$ cat config.mk
export PLATFORM = ihp-sg13g2
export DESIGN_NAME = in_port_fifo
export DESIGN_NICKNAME = d
export VERILOG_FILES = /design/src/rtl/in_port_fifo.sv
export SDC_FILE = /design/constraint.sdc
export NUM_CORES = 1
export LEC_CHECK = 0
export ABC_AREA = 1
export BUFFER_PORTS_ARGS = -buffer_cell sg13g2_buf_4
export CELL_PAD_IN_SITES_DETAIL_PLACEMENT = 0
export CELL_PAD_IN_SITES_GLOBAL_PLACEMENT = 1
export CORE_MARGIN = 24
export CORE_UTILIZATION = 35
export DETAILED_ROUTE_END_ITERATION = 6
export PLACE_DENSITY = 0.68
export SLEW_MARGIN = 15
export SYNTH_ARGS = -nofsm -noshare
export SYNTH_HDL_FRONTEND = slang
export SYNTH_SLANG_ARGS = --single-unit
$ cat constraint.sdc
create_clock -name Clock -period 1.2 [get_ports Clock]
set_input_delay 0.12 -clock Clock [delete_from_list [all_inputs] [get_ports Clock]]
set_output_delay 0.12 -clock Clock [all_outputs]
set_load 0.005 [all_outputs]
$ cat src/rtl/in_port_fifo.sv
`default_nettype none
// ============================================================================
//  Module   : in_port_fifo
//  Purpose  : Buffered input-port feeder for the Mini SRC CPU. A producer
//             pushes words through a valid/ready handshake; the oldest
//             buffered word is presented on in_port_sim and each CPU `in`
//             access (rising edge of in_strobe) retires one word.
//  Revision : 1.0 - initial release
// ----------------------------------------------------------------------------
//  Parameters
//    DEPTH          FIFO entries (power of two, >= 2)
//    WIDTH          data width (matches CPU input port)
//  Ports
//    Clock          in   system clock, rising edge
//    Reset_n        in   asynchronous active-low reset
//    wr_data        in   producer word
//    wr_valid       in   producer offers wr_data
//    wr_ready       out  block accepts a word (== !full)
//    in_strobe      in   CPU input-port enable, may span several cycles
//    in_port_sim    out  word presented to the CPU
//    empty          out  no buffered words
//    full           out  count == DEPTH
//    count          out  buffered word count
//    underflow      out  sticky flag: access made while empty
//    underflow_clr  in   synchronous clear of underflow
//  Build option
//    INPORT_UNDERFLOW_EN  when defined, the sticky underflow flag exists;
//                         otherwise underflow is tied to 0.
// ============================================================================
module in_port_fifo #(
  parameter int DEPTH = 4,
  parameter int WIDTH = 32
) (
  input  logic                       Clock,
  input  logic                       Reset_n,
  input  logic [WIDTH-1:0]           wr_data,
  input  logic                       wr_valid,
  output logic                       wr_ready,
  input  logic                       in_strobe,
  output logic [WIDTH-1:0]           in_port_sim,
  output logic                       empty,
  output logic                       full,
  output logic [$clog2(DEPTH):0]     count,
  output logic                       underflow,
  input  logic                       underflow_clr
);

  localparam int AW = $clog2(DEPTH);
  localparam int CW = AW + 1;
  localparam logic [CW-1:0] c_full_count = CW'(DEPTH);

  // Storage and state
  logic [WIDTH-1:0] mem_q [DEPTH];
  logic [AW-1:0]    wr_ptr_q, wr_ptr_d;
  logic [AW-1:0]    rd_ptr_q, rd_ptr_d;
  logic [CW-1:0]    count_q, count_d;
  logic             strobe_q, strobe_d;
  logic [WIDTH-1:0] last_word_q, last_word_d;

  logic w_empty;
  logic w_full;
  logic w_push;
  logic w_access;
  logic w_pop;

  // Status decoded purely from registers so nothing combinational reaches
  // the outputs from wr_valid or in_strobe.
  assign w_empty = (count_q == '0);
  assign w_full  = (count_q == c_full_count);

  assign w_push   = wr_valid && !w_full;
  // Only the first cycle of a strobe pulse counts as an access.
  assign w_access = in_strobe && !strobe_q;
  assign w_pop    = w_access && !w_empty;

  always_comb begin
    wr_ptr_d    = wr_ptr_q;
    rd_ptr_d    = rd_ptr_q;
    count_d     = count_q;
    strobe_d    = in_strobe;
    last_word_d = last_word_q;

    if (w_push) begin
      wr_ptr_d = wr_ptr_q + AW'(1);
    end

    if (w_pop) begin
      rd_ptr_d    = rd_ptr_q + AW'(1);
      // Remember the retired word so a drained FIFO keeps presenting it.
      last_word_d = mem_q[rd_ptr_q];
    end

    case ({w_push, w_pop})
      2'b10:   count_d = count_q + CW'(1);
      2'b01:   count_d = count_q - CW'(1);
      default: count_d = count_q;
    endcase
  end

  always_ff @(posedge Clock or negedge Reset_n) begin
    if (!Reset_n) begin
      wr_ptr_q    <= '0;
      rd_ptr_q    <= '0;
      count_q     <= '0;
      strobe_q    <= 1'b0;
      last_word_q <= '0;
    end else begin
      wr_ptr_q    <= wr_ptr_d;
      rd_ptr_q    <= rd_ptr_d;
      count_q     <= count_d;
      strobe_q    <= strobe_d;
      last_word_q <= last_word_d;
    end
  end

  // Memory array carries no reset: stale entries are never visible because
  // in_port_sim falls back to last_word whenever the FIFO is empty.
  always_ff @(posedge Clock) begin
    if (w_push) begin
      mem_q[wr_ptr_q] <= wr_data;
    end
  end

`ifdef INPORT_UNDERFLOW_EN
  logic underflow_q, underflow_d;

  // Set wins over a simultaneous clear.
  always_comb begin
    underflow_d = underflow_q;
    if (underflow_clr) begin
      underflow_d = 1'b0;
    end
    if (w_access && w_empty) begin
      underflow_d = 1'b1;
    end
  end

  always_ff @(posedge Clock or negedge Reset_n) begin
    if (!Reset_n) begin
      underflow_q <= 1'b0;
    end else begin
      underflow_q <= underflow_d;
    end
  end

  assign underflow = underflow_q;
`else
  // Clear input has no effect when the flag is not built.
  logic unused_underflow_clr;
  assign unused_underflow_clr = underflow_clr;
  assign underflow = 1'b0;
`endif

  assign wr_ready    = !w_full;
  assign empty       = w_empty;
  assign full        = w_full;
  assign count       = count_q;
  assign in_port_sim = w_empty ? last_word_q : mem_q[rd_ptr_q];

endmodule
`default_nettype wire

==> metrics.md <==
| Metric | Value |
|---|---|
| Hold crit path type | input port to flop |
| WS Path Type | flop to primary output |
| Antenna Cells | 0 |
| Crit end category | primary output |
| First-pass GRT wire length | approximately 46 mm |
| Post-synth cell types | 22 |
| CP max FO | 8 |
| Max Buffers Root-to-Sink | 3 |
| Static Leak | about 1400 nW |
| Clock Latency Late Sink | 0.37 ns |
| Total I/O pin count | 76 |
| All-Layer GR Usage | 0.0601 |
| Post-DP HPWL | 21.1 mm |
| First DRT Iteration DRCs | 234 |
| Largest net degree at the start of global routing | 17 |
| Netlist Area Pre-Place | between 10000 and 15000 sq um |
| Final Non-Filler Cells | 1334 |
| Worst R2R Path Depth | 13 |
| YS warnings | 1 |
| Startpoint types | flop |
| Aggregate global routing overflow | 0 |
| Synth area leader | dfrbpq_1 |
| DR WL/cell | 21.8 microns |
| Synth top area cells | dfrbpq_1 56%, o21ai_1 12%, nand2_1 8.3%, a21oi_1 7.9%, inv_1 3.8% |
| Area share of the largest cell type after synthesis | 0.556 |
| Clk root buf | buf_8 |
| Max-cap viol count | 0 |
| Setup WS post-layout | -0.185 ns |
| Post-DR vias/cell | around 5.1 |
| Clk slew on worst S/H paths | 0.03 ns |
| Worst Hold End | mem_q[1][13] |
| Nets | between 1000 and 1500 |
| Clk sinks | 168 |
| Chip width | 254 microns |
| Final setup vio count | 33 |
| Hold path startpoint | wr_data[13] |
| FMAX | 0.722 GHz |
| Power density cells | 1360 nW/um^2 |
| RSZ-0062 raised after global routing | yes |
| Metal4 wire length | 106 microns |
| Sum Neg Setup Slack | -4.79 ns |
| Worst Hold Depth | 3 |
| DR top layer | Metal4 |
| Number of global-route vias before repair | between 7000 and 8000 |
| Highest-count cells in the layout ignoring fill and taps | 193 x o21ai_1, 163 x dfrbpq_1, 135 x nand2_1 |
| Final min period | 1.39 ns |
| Die H | 254 microns |
| Core footprint | 41200 sq um |
| Metal3 routed WL | roughly 13 mm |
| Failing checks | fanout limit, setup timing |
| Row cnt | 53 |
| Share of layout cells above drive strength 1 | 0.247 |
| Sequential area share after synthesis | 0.556 |
| DP Cell Count | between 1000 and 1500 |
| Commonest non-fill, non-tap cell in the layout | o21ai_1 |
| Clock Skew | around 0.0044 ns |
| IO Port Bufs | 73 |
| Die Footprint | 64400 sq um |
| Post-synthesis cell count | approximately 920 |
| Syn-to-layout area delta | 42.3% |
| Via count | 6824 |
| Initial Util | 0.360 |
| DRT Metal2 WL | 15.8 mm |
| CTS tree | built |
| DRC | 0 |
| Crit Reg-Reg Startpoint | rd_ptr_q[0] |
| Wirelength, routed | between 20 and 30 mm |
| Yosys reg bits | 168 |
| Worst-Margin Slew | between 0.2 and 0.3 ns |
| CP Data Arrival Time | 1.27 ns |
| Syn Area/Cell | 16.1 sq um |
| Status | finished, violations left |
| Place WS | -0.0133 ns |
| Total CTS buffers | 49 |
| Worst slew margin | 0.898 |
| Fin. max-slew vios | 0 |
| GPL Wtd Cong | 0.497 |
| Tapcells | 0 |
| Antenna viol nets, final | 0 |
| Initial antenna violation count | 0 |
| Max-fanout violation count | 1 |
| Final core utilization | 0.512 |
| Iteration count of the initial detailed-routing pass | 4 |
| CP required | about 1.1 ns |
| Fin. Hold Viols | 0 |
| Critical R2R Capture | last_word_q[29] |
| Maximum VDD drop | 42400 uV |
| R2R Setup Slk | -0.14 ns |
| H-tree depth | 5 |
| Period utilization | 1.15 |
## layout make-up
type,count,area (sq um)
Fill cell,2372,20100
Clock buffer,49,1500
Multi-Input combinational cell,577,5320
Inverter,103,566
Clock inverter,8,43.5
Tie cell,129,936
Timing Repair Buffer,300,4460
Sequential cell,168,8240
## flip-flops by register name, indices dropped and copies added, names as in the netlist
signal       count
count            3
last_word_q     32
mem_q          128
rd_ptr_q         2
strobe_q         1
wr_ptr_q         2
## routing by layer
| layer | vias to the layer above | GRT usage |
|---|---|---|
| Metal5 | - | 0 |
| Metal4 | 0 | 0 |
| Metal3 | 26 | 0.102 |
| Metal2 | 2988 | 0.143 |
| Metal1 | 3810 | - |
## synth_stat cells
library cell	instances
nand3_1	8
xor2_1	1
nor2_1	65
a21oi_1	129
nor3_1	1
nor2_2	1
tiehi	1
nand2_1	170
dfrbpq_1	168
a21oi_2	1
o21ai_1	193
buf_2	13
nor2b_1	2
tielo	1
inv_1	103
and2_1	1
nand2_2	1
buf_4	10
buf_16	6
buf_8	21
buf_1	18
xnor2_1	4
## how the worst max path moves through the flow
| stage | from | to | depth (start not counted) |
|---|---|---|---|
| 6_report | rd_ptr_q[0] | in_port_sim[10] | 8 |
| 5_1_grt | rd_ptr_q[0] | in_port_sim[10] | 8 |
| 3_3_place_gp | count[1] | mem_q[1][9] | 6 |
| 2_1_floorplan | count[0] | mem_q[1][10] | 7 |
| 3_5_place_dp | count[0] | last_word_q[31] | 9 |
| 4_1_cts | rd_ptr_q[0] | in_port_sim[13] | 7 |
## cell families after synthesis
| group | share of synthesized area |
|---|---|
| simple gates | 0.124 |
| compound gates | 0.198 |
| flops | 0.556 |
| other cells | 0.000980 |
| buf+inv | 0.116 |
| xor+xnor | 0.00490 |
## report_power, final
part / internal [mW] / switching, mW
combinational: 5.88 / 4.89
clock: 3.97 / 1.86
sequential: 11.1 / 0.907
## per-stage QoR
step	area [sq um]	total power, mW	hold WS, ns
after floorplan	15700	16.3	0.152
after global placement	16800	19.2	0.216
after detailed placement	16800	19.3	0.217
after CTS	20100	27.4	0.0000557
after global routing	21100	30.3	0.00620
final	21100	28.7	0.0135
## critical path, cell delays in order (launching register included)
cell and delay (ns):
dfrbpq_2 0.23, buf_16 0.10, buf_1 0.08, buf_8 0.08, a21oi_1 0.06, o21ai_1 0.06
nand2_2 0.10, a21oi_2 0.07, buf_4 0.09
## repair_timing
item / in CTS / in global routing
hold endpoints to repair: 89 / 1
gates resized for setup: 129 / 117
endpoints found under the setup margin: 40 / 159
hold buffers: 30 / 1
setup buffers: 70 / 33
pin swaps: 42 / 56
Power figures use the tool's default switching activity.
